<file path="src/rtl/fp_addsub_normalize_if.sv">
// rtl/fp_addsub_normalize_if.sv - operand and result handshake bundle for the add/sub normalise stage
interface fp_addsub_normalize_if #(
    parameter int MW = 28,
    parameter int EW = 8
);
    logic          in_valid;
    logic          in_ready;
    logic          SA;
    logic          SB;
    logic          Comp;
    logic [EW-1:0] EO;
    logic [MW-1:0] MA;
    logic [MW-1:0] MB;

    logic          out_valid;
    logic          out_ready;
    logic          out_sign;
    logic [EW-1:0] out_exp;
    logic [MW-1:0] out_mant;
    logic          out_zero;
    logic          out_ovf;

    modport master (
        output in_valid, SA, SB, Comp, EO, MA, MB, out_ready,
        input  in_ready, out_valid, out_sign, out_exp, out_mant, out_zero, out_ovf
    );

    modport slave (
        input  in_valid, SA, SB, Comp, EO, MA, MB, out_ready,
        output in_ready, out_valid, out_sign, out_exp, out_mant, out_zero, out_ovf
    );
endinterface

</file>
<file path="src/rtl/fp_addsub_normalize.sv">
// rtl/fp_addsub_normalize.sv - mantissa add/subtract with iterative one-bit-per-cycle normalisation
module fp_addsub_normalize #(
    parameter int MW = 28,
    parameter int EW = 8
) (
    input  logic                  clk,
    input  logic                  rst,
    fp_addsub_normalize_if.slave  bus
);
    localparam logic [EW-1:0] EXP_MAX = '1;
    localparam logic [EW-1:0] EXP_ONE = EW'(1);

    typedef enum logic [1:0] {
        IDLE = 2'd0,
        ADD  = 2'd1,
        NORM = 2'd2,
        DONE = 2'd3
    } state_t;

    typedef enum logic [2:0] {
        ACT_ZERO  = 3'd0,
        ACT_CARRY = 3'd1,
        ACT_HOLD  = 3'd2,
        ACT_SUBN  = 3'd3,
        ACT_SHIFT = 3'd4
    } norm_act_t;

    state_t        state;
    state_t        state_next;
    norm_act_t     norm_act;

    logic          sa_r;
    logic          sb_r;
    logic          comp_r;
    logic [EW-1:0] eo_r;
    logic [MW-1:0] ma_r;
    logic [MW-1:0] mb_r;

    logic          sign_r;
    logic [EW-1:0] exp_r;
    logic [MW-1:0] mant_r;

    logic          res_sign;
    logic [EW-1:0] res_exp;
    logic [MW-1:0] res_mant;
    logic          res_zero;
    logic          res_ovf;

    logic [MW-1:0] carry_mant;
    logic [EW-1:0] carry_exp;
    logic          in_ready_c;
    logic          out_valid_c;

    always_ff @(posedge clk or posedge rst) begin
        if (rst) begin
            state <= IDLE;
        end else begin
            state <= state_next;
        end
    end

    always_comb begin
        state_next = state;
        unique case (state)
            IDLE: if (bus.in_valid) state_next = ADD;
            ADD:  state_next = NORM;
            NORM: if (norm_act != ACT_SHIFT) state_next = DONE;
            DONE: if (bus.out_ready) state_next = IDLE;
            default: state_next = IDLE;
        endcase
    end

    always_comb begin
        in_ready_c  = 1'b0;
        out_valid_c = 1'b0;
        unique case (state)
            IDLE:    in_ready_c  = 1'b1;
            DONE:    out_valid_c = 1'b1;
            default: ;
        endcase
    end

    // Priority order matters: a carry must be folded back before the hidden bit is trusted.
    always_comb begin
        norm_act = ACT_SHIFT;
        if (mant_r == '0) begin
            norm_act = ACT_ZERO;
        end else if (mant_r[MW-1]) begin
            norm_act = ACT_CARRY;
        end else if (mant_r[MW-2]) begin
            norm_act = ACT_HOLD;
        end else if (exp_r == EXP_ONE) begin
            norm_act = ACT_SUBN;
        end
    end

    // Right shift by one keeps everything shifted out folded into the sticky bit.
    assign carry_mant = {1'b0, mant_r[MW-1:2], mant_r[1] | mant_r[0]};
    assign carry_exp  = exp_r + EXP_ONE;

    always_ff @(posedge clk or posedge rst) begin
        if (rst) begin
            sa_r     <= 1'b0;
            sb_r     <= 1'b0;
            comp_r   <= 1'b0;
            eo_r     <= '0;
            ma_r     <= '0;
            mb_r     <= '0;
            sign_r   <= 1'b0;
            exp_r    <= '0;
            mant_r   <= '0;
            res_sign <= 1'b0;
            res_exp  <= '0;
            res_mant <= '0;
            res_zero <= 1'b0;
            res_ovf  <= 1'b0;
        end else begin
            unique case (state)
                IDLE: begin
                    if (bus.in_valid) begin
                        sa_r   <= bus.SA;
                        sb_r   <= bus.SB;
                        comp_r <= bus.Comp;
                        eo_r   <= bus.EO;
                        ma_r   <= bus.MA;
                        mb_r   <= bus.MB;
                    end
                end
                ADD: begin
                    // MA >= MB is guaranteed upstream, so the difference never wraps.
                    mant_r <= (sa_r == sb_r) ? (ma_r + mb_r) : (ma_r - mb_r);
                    sign_r <= comp_r ? sa_r : sb_r;
                    exp_r  <= eo_r;
                end
                NORM: begin
                    unique case (norm_act)
                        ACT_ZERO: begin
                            res_sign <= 1'b0;
                            res_exp  <= '0;
                            res_mant <= '0;
                            res_zero <= 1'b1;
                            res_ovf  <= 1'b0;
                        end
                        ACT_CARRY: begin
                            res_sign <= sign_r;
                            res_exp  <= carry_exp;
                            res_zero <= 1'b0;
                            if (carry_exp == EXP_MAX) begin
                                res_mant <= '0;
                                res_ovf  <= 1'b1;
                            end else begin
                                res_mant <= carry_mant;
                                res_ovf  <= 1'b0;
                            end
                        end
                        ACT_HOLD: begin
                            res_sign <= sign_r;
                            res_exp  <= exp_r;
                            res_mant <= mant_r;
                            res_zero <= 1'b0;
                            res_ovf  <= 1'b0;
                        end
                        ACT_SUBN: begin
                            res_sign <= sign_r;
                            res_exp  <= '0;
                            res_mant <= mant_r;
                            res_zero <= 1'b0;
                            res_ovf  <= 1'b0;
                        end
                        default: begin
                            mant_r <= {mant_r[MW-2:0], 1'b0};
                            exp_r  <= exp_r - EXP_ONE;
                        end
                    endcase
                end
                default: ;
            endcase
        end
    end

    assign bus.in_ready  = in_ready_c;
    assign bus.out_valid = out_valid_c;
    assign bus.out_sign  = res_sign;
    assign bus.out_exp   = res_exp;
    assign bus.out_mant  = res_mant;
    assign bus.out_zero  = res_zero;
    assign bus.out_ovf   = res_ovf;
endmodule
</file>
<file path="src/flat_wrapper.sv">
// flat-port wrapper written by rule: the top's interface ports become plain ports
module fp_addsub_normalize_flat 
#(
    parameter int MW = 28,
    parameter int EW = 8
)
  (clk, rst, bus_in_valid, bus_SA, bus_SB, bus_Comp, bus_EO, bus_MA, bus_MB, bus_out_ready, bus_in_ready, bus_out_valid, bus_out_sign, bus_out_exp, bus_out_mant, bus_out_zero, bus_out_ovf);
  fp_addsub_normalize_if #(.MW(MW), .EW(EW)) bus_i ();
  input  logic clk;
  input  logic rst;
  input wire logic [$bits(bus_i.in_valid)-1:0] bus_in_valid;
  input wire logic [$bits(bus_i.SA)-1:0] bus_SA;
  input wire logic [$bits(bus_i.SB)-1:0] bus_SB;
  input wire logic [$bits(bus_i.Comp)-1:0] bus_Comp;
  input wire logic [$bits(bus_i.EO)-1:0] bus_EO;
  input wire logic [$bits(bus_i.MA)-1:0] bus_MA;
  input wire logic [$bits(bus_i.MB)-1:0] bus_MB;
  input wire logic [$bits(bus_i.out_ready)-1:0] bus_out_ready;
  output wire logic [$bits(bus_i.in_ready)-1:0] bus_in_ready;
  output wire logic [$bits(bus_i.out_valid)-1:0] bus_out_valid;
  output wire logic [$bits(bus_i.out_sign)-1:0] bus_out_sign;
  output wire logic [$bits(bus_i.out_exp)-1:0] bus_out_exp;
  output wire logic [$bits(bus_i.out_mant)-1:0] bus_out_mant;
  output wire logic [$bits(bus_i.out_zero)-1:0] bus_out_zero;
  output wire logic [$bits(bus_i.out_ovf)-1:0] bus_out_ovf;
  assign bus_i.in_valid = bus_in_valid;
  assign bus_i.SA = bus_SA;
  assign bus_i.SB = bus_SB;
  assign bus_i.Comp = bus_Comp;
  assign bus_i.EO = bus_EO;
  assign bus_i.MA = bus_MA;
  assign bus_i.MB = bus_MB;
  assign bus_i.out_ready = bus_out_ready;
  assign bus_in_ready = bus_i.in_ready;
  assign bus_out_valid = bus_i.out_valid;
  assign bus_out_sign = bus_i.out_sign;
  assign bus_out_exp = bus_i.out_exp;
  assign bus_out_mant = bus_i.out_mant;
  assign bus_out_zero = bus_i.out_zero;
  assign bus_out_ovf = bus_i.out_ovf;
  fp_addsub_normalize #(.MW(MW), .EW(EW)) u_core (.clk(clk), .rst(rst), .bus(bus_i));
endmodule
</file>
<file path="config.mk">
export PLATFORM = asap7
export DESIGN_NAME = fp_addsub_normalize_flat
export DESIGN_NICKNAME = d
export VERILOG_FILES = /design/src/rtl/fp_addsub_normalize_if.sv /design/src/rtl/fp_addsub_normalize.sv /design/src/flat_wrapper.sv
export SDC_FILE = /design/constraint.sdc
export NUM_CORES = 1
export LEC_CHECK = 0
export BUFFER_PORTS_ARGS = -buffer_cell BUFx2_ASAP7_75t_R
export CORE_ASPECT_RATIO = 1.5
export CORE_MARGIN = 2.5
export CORE_UTILIZATION = 50
export CORNER = TC
export DETAILED_ROUTE_END_ITERATION = 8
export PLACE_DENSITY = 0.81
export SYNTH_ARGS = -nofsm -noshare
export SYNTH_HDL_FRONTEND = slang
export SYNTH_SLANG_ARGS = --single-unit
</file>
<file path="constraint.sdc">
# times in ps, capacitances in fF
create_clock -name clk -period 960 [get_ports clk]
set_clock_uncertainty 20 [all_clocks]
set_input_delay 96 -clock clk [delete_from_list [all_inputs] [get_ports clk]]
set_output_delay 96 -clock clk [all_outputs]
set_load 5 [all_outputs]
</file>
Word level (Yosys, flattened, before mapping)
Index checks and enable logic that the tools add are counted.
- $add $sub $neg: 4
- equal/unequal tests: 14
- mux-type cells: 23
- bitwise operators: 1
- reductions and logical operators: 20
- operator list (kind ; number):
    28-bit case mux with 3 select lines ; 1
    28-bit two-way mux ; 2
    28-bit case mux with 2 select lines ; 1
    28-bit adder ; 1
    28-bit logical NOT ; 1
    28-bit subtractor ; 1
    27-bit two-way mux ; 1
    8-bit case mux with 3 select lines ; 1
    8-bit case mux with 2 select lines ; 1
    3-bit two-way mux ; 4
    2-bit AND reduction ; 6
    8-bit by 1-bit adder with 8-bit output (second input constant) ; 1
    8-bit by 1-bit equality test with 1-bit output (second input constant) ; 1
    8-bit equality test (second input constant) ; 1
    8-bit two-way mux ; 1
    2-bit case mux with 4 select lines ; 1
    8-bit by 1-bit subtractor with 8-bit output (second input constant) ; 1
    3-bit by 2-bit equality test with 1-bit output (second input constant) ; 2
    2-bit two-way mux ; 3
    2-bit != test (second input constant) ; 3
    1-bit case mux with 2 select lines ; 3
    2-bit nonzero test ; 3
    3-bit nonzero test ; 2
    3-bit OR reduction ; 2
    13 further kinds ; 18
- bits in registers: 145
- bits of input ports: 71

Longest topological paths before layout
Gate-level depths: netlist (run 1).
- depth after elaboration: 9
- depth in mapped cells: 13
- depth with buffers taken out: 12

Worst setup path before layout (run 1)
Ideal clock, no wire load.
- path type: flip-flop to flip-flop
- start point: reg u_core.sb_r
- end point: reg u_core.mant_r[20]
- arrival time: 502.0 ps
- required time: 919.5 ps
- path slack: 417.5 ps
- stages on the path, launching flop included: 14
- path buffers: 1
- path through: DFFASRHQNx1 XOR2x2 BUFx2 AND2x2 XNOR2x2 FAx1 OA31x2 OA21x2 OA33x2 AND4x1 OA211x2 OA31x2 OR3x1 AND3x1
- longest elaborated chain between the ends: 3
- ends and longest elaborated chain (element ; line ; RTL):
    from (decl) ; fp_addsub_normalize.sv:33 ; logic sb_r;
    from (signal assigned) ; fp_addsub_normalize.sv:122 ; sb_r <= bus.SB;
    1-bit equality test ; fp_addsub_normalize.sv:131 ; mant_r <= (sa_r == sb_r) ? (ma_r + mb_r) : (ma_r - mb_r);
    28-bit two-way mux ; fp_addsub_normalize.sv:131 ;
    28-bit case mux with 2 select lines ; fp_addsub_normalize.sv:118 ; unique case (state)
    to (signal assigned) ; fp_addsub_normalize.sv:131 ;
    to (signal assigned) ; fp_addsub_normalize.sv:171 ; mant_r <= {mant_r[MW-2:0], 1'b0};
    to (decl) ; fp_addsub_normalize.sv:41 ; logic [MW-1:0] mant_r;
No other way between the ends.
A chain may end at the register's enable or synchronous reset.

Worst setup path after layout (run 1)
- start point: reg u_core.mant_r[27]
- end point: reg u_core.mant_r[14]
- longest elaborated chain between the ends: 6
- elaborated cells between the ends (all ways): 10
- ends and longest elaborated chain (element ; line ; RTL):
    28-bit logical NOT or 3-bit two-way mux (tied branches) ; fp_addsub_normalize.sv:86, fp_addsub_normalize.sv:88 ;
    3-bit two-way mux (*) ; fp_addsub_normalize.sv:86 ; if (mant_r == '0) begin
    3-bit by 2-bit equality test with 1-bit output (tied with other cells) ; fp_addsub_normalize.sv:136 ; unique case (norm_act)
    4-bit OR reduction (no source line) (*) ; - ;
    2-bit != test (no source line) (*) ; - ;
    2-bit AND reduction (no source line) (*) ; - ;
Every way passes the cells marked *; elsewhere a longest branch is shown, timed or not.

==> results.md, run 1 <==
* Post-route minimum period at 632.5 ps
* Post-synth ARST share at 100.0%
* Layout area overhead at 12.53%
* Setup_tns at 0 ps
* CTS tree: built
* Core Rows at 80
* Worst EP arrival at 683 ps
* Worst-Margin Slew at 256.2 ps
* Die Span X at 19.68 um
* Final Wtd Congestion at 0.5748
* Period utilisation layout at 65.88%
* N_diodes at 0
* Clock root buffer master: BUFx8
* Rel. slew slack at 19.94%
* Non-filler cells, final at 1560
* CP Max Fanout at 28
* Mean post-synth cell area at 0.1358 um^2
* Post-CTS Setup Bufs at 0
* Synth Flop Type: DFFASRHQNx1
* Tot GR Track Use at 7.618%
* CTS H-Tree Depth at 4
* RSZ-0062 raised after global routing: false
* First-pass GRT wire length at 5401 um
* Drt total wl at 3391 um
* Crit path required time at 1010 ps
* Post-CTS sizing at 0
* DRC at 0
* Count of final max-slew check failures at 0
* Final ANT Viol Nets at 0
* Die Height at 27.01 um
* # IOs at 112
* Yosys cell types at 53
* Sequential cell area fraction in the yosys report at 33.79%
* Seq cells post-synth at 144
* Critical Path End Type: register
* M2 wire length at 1193 um
* Cts bufs inserted at 17
* Fmax at 1581 MHz
* Max_cap viols at 0
* Worst-skew pair later-pin latency at 86 ps
* Initial Util at 51.11%
* Crit path kind: reg2reg
* Wirelength per Cell at 2.174 um
* Hold Fails Final Rpt at 0
* Grt ovf at 0
* M3 wire len at 1744 um
* Synth Warn # at 1
* Clock sinks at 144
* Syn Std Cell Area at 161.5 um^2
* Synthesized instance count at 1190
* CORE AREA at 316.1 um^2
* Initial drt markers at 344
* Vias in the first global route at 10440
* DIE AREA at 531.5 um^2
* Nets at 1459
* Port buffer count at 110
* Drt pass-1 iters at 4
* WL M4 at 346 um
* Type of the worst min-delay path: in2reg
* Worst Setup Start Kind: register
* CTS clk-pin slew, worst paths at 14 ps
* Hold_buf cts at 0
* Via count at 11715
* Count of final setup violators at 0
* Number of vias per cell at 7.510
* Status: finished clean
* Placed insts at 1528
* Most frequent cells in the layout: DFFASRHQNx1, TIEHIx1, BUFx2, INVx1, OA21x2
* Clock Tree Buf Depth at 2
* Post-DP HPWL at 2641 um
* Largest net degree at the start of global routing at 85
* Fraction of layout cells with a size suffix above 1 at 33.71%
## final cells by class
type / instances / area, um^2
sequential: 144 / 54.59
tie: 145 / 6.342
multi-input combinational: 865 / 95.86
clock buffer: 19 / 5.555
timing repair buffer: 115 / 8.515
tap: 160 / 4.666
inverter: 99 / 4.374
clock inverter: 13 / 1.881
fill: 1657 / 134.3
## stage by stage
step	area [um^2]	utilization (%)	worst slack [ps]	hold slack, ps
6_report	181.8	57.51	327.5	9.542
5_1_grt	181.8	57.51	314.9	5.844
4_1_cts	181.8	57.51	342.9	8.429
3_5_place_dp	174.3	55.16	350.9	37.80
3_3_place_gp	174.3	55.16	359.0	37.43
2_1_floorplan	167.8	-	417.5	34.76
## critical path, cell delays in order, from the launching register on
cell and delay, ps:
DFFASRHQNx1 127, AND4x1 51, AND5x1 41, AND4x1 85, OR4x1 44, NOR2x1 28
NOR2x1 120, OR3x1 46, OAI21x1 12, AO21x1 25
## layer usage
metal  share of wire (%)  up-vias  track usage, %
M1                     -     4480               -
M2                    35     6501           16.05
M3                    51      664           15.86
M4                    10       70           2.899
M5                   3.2        0           2.193
M6                     0        0               0
M7                     0        -               0
## flip-flops by register name, indices dropped and copies added, names as in the netlist
name,count
u_core.bus.out_sign,1
u_core.mb_r,28
u_core.exp_r,8
u_core.sa_r,1
u_core.bus.out_exp,8
u_core.sign_r,1
u_core.bus.out_mant,27
u_core.mant_r,28
u_core.comp_r,1
u_core.eo_r,8
u_core.bus.out_zero,1
u_core.ma_r,28
u_core.bus.out_ovf,1
u_core.state,2
u_core.sb_r,1
## cells in the mapped netlist, types with 3 or more instances
cell type,n,area [um^2]
OR4x1,14,1.429
NAND3x1,9,1.443
XOR2x2,10,1.604
OR5x1,10,1.166
AND2x2,39,3.412
NOR3x1,3,0.4811
AOI21x1,63,7.348
AOI211x1,10,1.750
INVx1,99,4.330
BUFx2,68,4.957
OR3x1,75,6.561
AO32x1,5,0.5832
AOI22x1,4,0.5832
AND5x1,12,1.400
MAJx2,10,1.312
OA211x2,56,6.532
AO31x2,14,3.266
AO21x1,91,7.961
XNOR2x2,49,7.859
XOR2x1,5,0.8748
NAND2x1,92,8.048
BUFx6f,8,1.166
AO22x1,4,0.5249
AND3x1,55,4.811
OR2x2,19,1.662
AO211x2,3,0.6998
OAI21x1,25,2.916
NOR2x1,28,2.449
OA21x2,98,10.00
OA31x2,9,1.968
AND4x1,30,3.062
DFFASRHQNx1,144,54.59
AND5x2,4,1.166
## path summary, 6_finish.rpt
check / start / to / slack [ps] / cells after the start
setup / recovery: u_core.mant_r[27]$_DFFE_PP0P_ / u_core.mant_r[14]$_DFFE_PP0P_ / 328 / 9
hold / removal: bus_out_ready / u_core.state[1]$_DFFE_PP0P_ / 10 / 2
setup reg to reg: u_core.mant_r[27]$_DFFE_PP0P_ / u_core.mant_r[14]$_DFFE_PP0P_ / 328 / 9
hold reg to reg: u_core.bus.out_sign$_DFFE_PP0P_ / u_core.bus.out_sign$_DFFE_PP0P_ / 37 / 1
max in group asynchronous: rst / u_core.mb_r[24]$_DFFE_PP0P_ / 701 / 3
min in group asynchronous: rst / u_core.ma_r[0]$_DFFE_PP0P_ / 25 / 2
## cells by family after synthesis
kind of cell / count (synthesis) / share of synthesized area (%)
buffers and inverters: 179 / 6.814
other: 2 / 0.05415
and+or+nand+nor: 397 / 23.54
adders and majority gates: 11 / 0.9386
xor gates and xnor gates: 66 / 6.616
AOI/OAI and AO/OA: 391 / 28.25
DFF: 144 / 33.79
Power of run 1 is not shown: default switching activity piles up to over one toggle a cycle in this logic, so the estimate is an artifact.
==> run 2: changes to the inputs <==
Clock period 960 ps to 630 ps, I/O delays scaled along.
==> run 2 against run 1 <==
Effect of this change: non-clock buffer count grew 122; critical endpoint is now u_core.mant_r[24]$_DFFE_PP0P_; setup slack lost 240 ps; critical path depth grew 3; fmax grew 17%; routed wire length grew 4.3%; die area is the same.
==> results.md, run 2 (synthesis gave the netlist of run 1 again) <==
* Type of the worst min-delay path: in2reg (unchanged)
* Core Rows at 80 (unchanged)
* Clock sinks at 144 (unchanged)
* Max_cap viols at 0 (unchanged)
* N_diodes at 0 (unchanged)
* Tot GR Track Use at 7.959% (was 7.618%)
* Post-CTS Setup Bufs at 0 (unchanged)
* Final ANT Viol Nets at 0 (unchanged)
* DIE AREA at 531.5 um^2 (unchanged)
* CTS H-Tree Depth at 4 (unchanged)
* Clock Tree Buf Depth at 2 (unchanged)
* Period utilisation layout at 86.03% (was 65.88%)
* Drt total wl at 3537 um (was 3391 um)
* Vias in the first global route at 11192 (was 10440)
* First-pass GRT wire length at 5650 um (was 5401 um)
* Largest net degree at the start of global routing at 85 (unchanged)
* Fraction of layout cells with a size suffix above 1 at 39.03% (was 33.71%)
* Die Span X at 19.68 um (unchanged)
* CORE AREA at 316.1 um^2 (unchanged)
* Worst EP arrival at 592 ps (was 683 ps)
* Register area at 54.59 um^2 (unchanged)
* Crit path kind: reg2reg (unchanged)
* Worst-skew pair later-pin latency at 82 ps (was 86 ps)
* Grt ovf at 0 (unchanged)
* Post-route minimum period at 542.0 ps (was 632.5 ps)
* Fillers at 1583 (was 1657)
* Initial Util at 51.11% (unchanged)
* Layout area overhead at 18.30% (was 12.53%)
* # IOs at 112 (unchanged)
* Final Wtd Congestion at 0.5867 (was 0.5748)
* Drt pass-1 iters at 4 (unchanged)
* Most frequent cells in the layout: BUFx2, DFFASRHQNx1, TIEHIx1, INVx1, OA21x2 (was DFFASRHQNx1, TIEHIx1, BUFx2, INVx1, OA21x2)
* Worst-Margin Slew at 221.8 ps (was 256.2 ps)
* Worst Setup Start Kind: register (unchanged)
* Number of vias per cell at 7.310 (was 7.510)
* Post-DP HPWL at 2742 um (was 2641 um)
* CTS tree: built (unchanged)
* DRC at 0 (unchanged)
* Count of final max-slew check failures at 0 (unchanged)
* Setup_tns at 0 ps (unchanged)
* Rel. slew slack at 30.69% (was 19.94%)
* CTS clk-pin slew, worst paths at 14 ps (about the same)
* Count of final setup violators at 0 (unchanged)
* Hold Fails Final Rpt at 0 (unchanged)
* CP Max Fanout at 13 (was 28)
* Top flop regs: u_core.ma_r: 28 flops, u_core.mant_r: 28 flops, u_core.mb_r: 28 flops (unchanged)
* Wirelength per Cell at 2.103 um (was 2.174 um)
* Clock root buffer master: BUFx8 (unchanged)
* Nets at 1581 (was 1459)
* Fmax at 1845 MHz (was 1581 MHz)
* Via count at 12295 (was 11715)
* Crit path required time at 680 ps (was 1010 ps)
* Critical Path End Type: register (unchanged)
* Status: finished clean (unchanged)
* Port buffer count at 110 (unchanged)
* Initial drt markers at 302 (was 344)
* Cts bufs inserted at 17 (unchanged)
* Die Height at 27.01 um (unchanged)
* Multi-input gate area at 95.86 um^2 (unchanged)
* Commonest non-fill, non-tap cell in the layout: BUFx2
* RSZ-0062 raised after global routing: false (unchanged)
-- run 2: cell count changes in the layout (fill, tap and decap cells not counted), sizes merged --
cell / before / now
INV: 109 / 106
CKINVDC: 3 / 2
BUF: 134 / 260
-- run 2: layer usage --
metal / global-route usage, % / routed length, um
M7: 0 / 0
M6: 0 / 0
M5: 2.616 / 127
M4: 2.284 / 307
M3: 17.10 / 1867
M2: 16.51 / 1235
-- run 2: area by class of cell --
| type | instances | area share, % |
|---|---|---|
| inverters | 99 | 2.289 |
| flip-flops and latches | 144 | 28.56 |
| well taps | 160 | 2.441 |
| repair buffers | 237 | 9.277 |
| clock inverters | 9 | 0.6637 |
| clock buffers | 23 | 3.288 |
| multi-input cells | 865 | 50.16 |
| tie cells | 145 | 3.319 |
-- run 2: path summary, 6_finish.rpt --
path | from | end | slack, ps | depth (start not counted)
worst min-delay path | bus_MB[19] | u_core.mb_r[19]$_DFFE_PP0P_ | 4 | 3
worst max register to register | u_core.mb_r[0]$_DFFE_PP0P_ | u_core.mant_r[24]$_DFFE_PP0P_ | 88 | 12
max in group asynchronous | rst | u_core.ma_r[23]$_DFFE_PP0P_ | 419 | 4
worst min register to register | u_core.bus.out_sign$_DFFE_PP0P_ | u_core.bus.out_sign$_DFFE_PP0P_ | 37 | 1
worst max-delay path | u_core.mb_r[0]$_DFFE_PP0P_ | u_core.mant_r[24]$_DFFE_PP0P_ | 88 | 12
min in group asynchronous | rst | u_core.ma_r[11]$_DFFE_PP0P_ | 15 | 3
-- run 2: what timing repair did --
action | in CTS | in global routing
hold endpoints to repair | 68 | 4
gates resized for setup | 0 | 0
hold buffers | 104 | 4
-- run 2: per-stage QoR --
stage	cell area (um^2)	worst slack [ps]	hold slack, ps	std cells	utilization (%)
2_1_floorplan	167.8	87.53	34.76	1333	-
3_3_place_gp	175.7	110.5	37.78	1542	55.58
3_5_place_dp	175.7	101.8	37.93	1542	55.58
4_1_cts	190.8	90.44	0.09713	1678	60.37
5_1_grt	191.1	77.57	0.09874	1682	60.46
6_report	191.1	87.98	3.792	1682	60.46
-- run 2: worst max-delay path, cell delays in order (launching register included) --
cell and delay, ps:
DFFASRHQNx1 100, INVx1 36, AND2x2 32, XNOR2x2 31, FAx1 30, OA31x2 30, OA21x2 30, OA33x2 45
AND4x1 22, OA211x2 41, OR5x1 51, AO21x1 25, OA211x2 36
Power of run 2 is left out for the same reason.
==> run 3: changes to the inputs <==
Clock period 630 ps to 659 ps, I/O delays scaled along.
==> run 3 against run 2 <==
Effect of this change: sequential cell count is the same; first-iteration DRC count decreased by 29%; die area unchanged; setup slack better by 16 ps; critical path depth fell by 2; count of clock-buffer cells in the layout unchanged; non-clock buffer count down 11; sequential share of layout area increased by 0.21 points; register-to-register slack improved by 16 ps; hold slack improved by 1.6 ps; routed wire length down 0.62%.
==> results.md, run 3 (synthesis gave the netlist of run 1 again) <==
* Vias in the first global route at 11238 (was 11192)
* Critical Path End Type: register (unchanged)
* M3 usage in global routing at 17.18% (was 17.10%)
* Final ANT Viol Nets at 0 (unchanged)
* Fmax at 1800 MHz (was 1845 MHz)
* Period utilisation layout at 84.29% (was 86.03%)
* Multi-input gate area at 95.86 um^2 (unchanged)
* Post-DP HPWL at 2720 um (was 2742 um)
* Worst-Margin Slew at 188.0 ps (was 221.8 ps)
* Most frequent CP cell: AND4x1 (was OA211x2)
* CTS tree: built (unchanged)
* Non-filler cells, final at 1669 (was 1682)
* Grt peak-use layer: M3 (unchanged)
* Crit. path cell count at 10 (was 12)
* Worst EP arrival at 594 ps (was 592 ps)
* Crit Reg-Reg Endpoint: u_core.mant_r[26]$_DFFE_PP0P_ (was u_core.mant_r[24]$_DFFE_PP0P_)
* Tightest hold margin at 5.402 ps (was 3.792 ps)
* Hold Fails Final Rpt at 0 (unchanged)
* Fraction of layout cells with a size suffix above 1 at 38.50% (was 39.03%)
* Status: finished clean (unchanged)
* Drt total wl at 3515 um (was 3537 um)
* Setup_tns at 0 ps (unchanged)
* Via count at 12203 (was 12295)
* Clock root buffer master: BUFx8 (unchanged)
* Initial drt markers at 215 (was 302)
* RSZ-0062 raised after global routing: false (unchanged)
* CTS H-Tree Depth at 4 (unchanged)
* Most frequent cells in the layout: BUFx2, DFFASRHQNx1, TIEHIx1, INVx1, OA21x2 (unchanged)
* Cell Chain, Critical Path: AND4x2, AND4x1, OR2x2, AND4x1, NOR2x1, AND4x1, OA211x2, AOI211x1, AO21x1, OA211x2 (was INVx1, AND2x2, XNOR2x2, FAx1, OA31x2, OA21x2, OA33x2, AND4x1, OA211x2, OR5x1, AO21x1, OA211x2)
* Placed insts at 1540 (was 1542)
* Crit path required time at 697 ps (was 680 ps)
* Initial Util at 51.11% (unchanged)
* Drt pass-1 iters at 4 (unchanged)
* Slowest cell delay on critical path at 100 ps (about the same)
* Clock sinks at 144 (unchanged)
* R2R Path Start: u_core.mb_r[0]$_DFFE_PP0P_ (unchanged)
* Top flop regs: u_core.ma_r: 28 flops, u_core.mant_r: 28 flops, u_core.mb_r: 28 flops (unchanged)
* CORE AREA at 316.1 um^2 (unchanged)
* Post-CTS Setup Bufs at 0 (unchanged)
* Tot GR Track Use at 7.876% (was 7.959%)
* Die Height at 27.01 um (unchanged)
* CP Max Fanout at 13 (unchanged)
* CTS clk-pin slew, worst paths at 13 ps (was 14 ps)
* Port buffer count at 110 (unchanged)
* M2 global-route usage at 16.48% (was 16.51%)
* Crit path max-delay family: simple AND/OR/NAND/NOR gates (was compound AO/OA/AOI/OAI gates)
* Post-route minimum period at 555.5 ps (was 542.0 ps)
* Cts bufs inserted at 17 (unchanged)
* Number of vias per cell at 7.312 (was 7.310)
* First-pass GRT wire length at 5610 um (was 5650 um)
* Max_cap viols at 0 (unchanged)
* Layout area overhead at 17.46% (was 18.30%)
* Worst R2R Path Depth at 10 (was 12)
* Setup ws final at 103.5 ps (was 87.98 ps)
* Nets at 1570 (was 1581)
* Grt ovf at 0 (unchanged)
* Critical-path top delay cell: DFFASRHQNx1 (unchanged)
* Count of final setup violators at 0 (unchanged)
* Fillers at 1657 (was 1583)
* DRC at 0 (unchanged)
* # IOs at 112 (unchanged)
* DIE AREA at 531.5 um^2 (unchanged)
* Count of final max-slew check failures at 0 (unchanged)
* Type of the worst min-delay path: in2reg (unchanged)
* Post-Place Worst Slack at 111.1 ps (was 101.8 ps)
* Crit path kind: reg2reg (unchanged)
* Commonest non-fill, non-tap cell in the layout: BUFx2 (unchanged)
* Worst Setup Start Kind: register (unchanged)
* Rel. slew slack at 41.24% (was 30.69%)
* Worst-skew pair later-pin latency at 87 ps (was 82 ps)
* Core Rows at 80 (unchanged)
* Worst path buffer plus inverter count at 0 (was 1)
* N_diodes at 0 (unchanged)
* Reg2Reg Setup Slack at 104 ps (was 88 ps)
* M4 Use GR at 2.328% (was 2.284%)
* Clock Tree Buf Depth at 2 (unchanged)
* Register area at 54.59 um^2 (unchanged)
* CP Capture Point: u_core.mant_r[26]$_DFFE_PP0P_ (was u_core.mant_r[24]$_DFFE_PP0P_)
* Worst Setup SP: u_core.mb_r[0]$_DFFE_PP0P_ (unchanged)
* Final Wtd Congestion at 0.5757 (was 0.5867)
* Wirelength per Cell at 2.106 um (was 2.103 um)
* Largest net degree at the start of global routing at 75 (was 85)
* Die Span X at 19.68 um (unchanged)
## run 3: cell types whose count changed in the layout (fill, tap and decap cells not counted), sizes merged
cell	delta
BUF	-11
CKINVDC	-2
## run 3: tightest hold or removal path, stage by stage
cell and delay (ps):
BUFx2 15, BUFx2 17, OA21x2 22
## run 3: repair_timing
item / in CTS / in global routing
hold buffers: 99 / 0
resized for setup: 0 / 0
hold endpoints to repair: 97 / 0
## run 3: final cells by class
type,count,share of cell area (%)
tie cells,145,3.343
inverters,99,2.305
clock buffers,23,3.381
clock inverters,7,0.3150
multi-input cells,865,50.52
well taps,160,2.459
repair buffers,226,8.906
flip-flops and latches,144,28.77
## run 3: per-layer routing
| metal | vias to the layer above | wire length [um] |
|---|---|---|
| M7 | - | 0 |
| M6 | 0 | 0 |
| M5 | 0 | 93 |
| M4 | 83 | 320 |
| M3 | 673 | 1878 |
| M2 | 6748 | 1224 |
| M1 | 4699 | - |
## run 3: stage by stage
stage / instance area (um^2) / util, %
4_1_cts: 189.7 / 60.03
3_3_place_gp: 175.5 / 55.53
2_1_floorplan: 167.8 / -
3_5_place_dp: 175.5 / 55.53
6_report: 189.7 / 60.03
5_1_grt: 189.7 / 60.03
## run 3: worst min path at each step
stage | start | endpoint | slack [ps] | depth (start not counted)
finish | bus_EO[1] | u_core.eo_r[1]$_DFFE_PP0P_ | 5 | 3
global route | bus_EO[0] | u_core.eo_r[0]$_DFFE_PP0P_ | 3 | 3
CTS | bus_MB[23] | u_core.mb_r[23]$_DFFE_PP0P_ | 3 | 3
detailed placement | u_core.bus.out_sign$_DFFE_PP0P_ | u_core.bus.out_sign$_DFFE_PP0P_ | 38 | 1
global placement | u_core.bus.out_sign$_DFFE_PP0P_ | u_core.bus.out_sign$_DFFE_PP0P_ | 37 | 1
floorplan | u_core.bus.out_sign$_DFFE_PP0P_ | u_core.bus.out_sign$_DFFE_PP0P_ | 35 | 1
Power of run 3 is left out for the same reason.
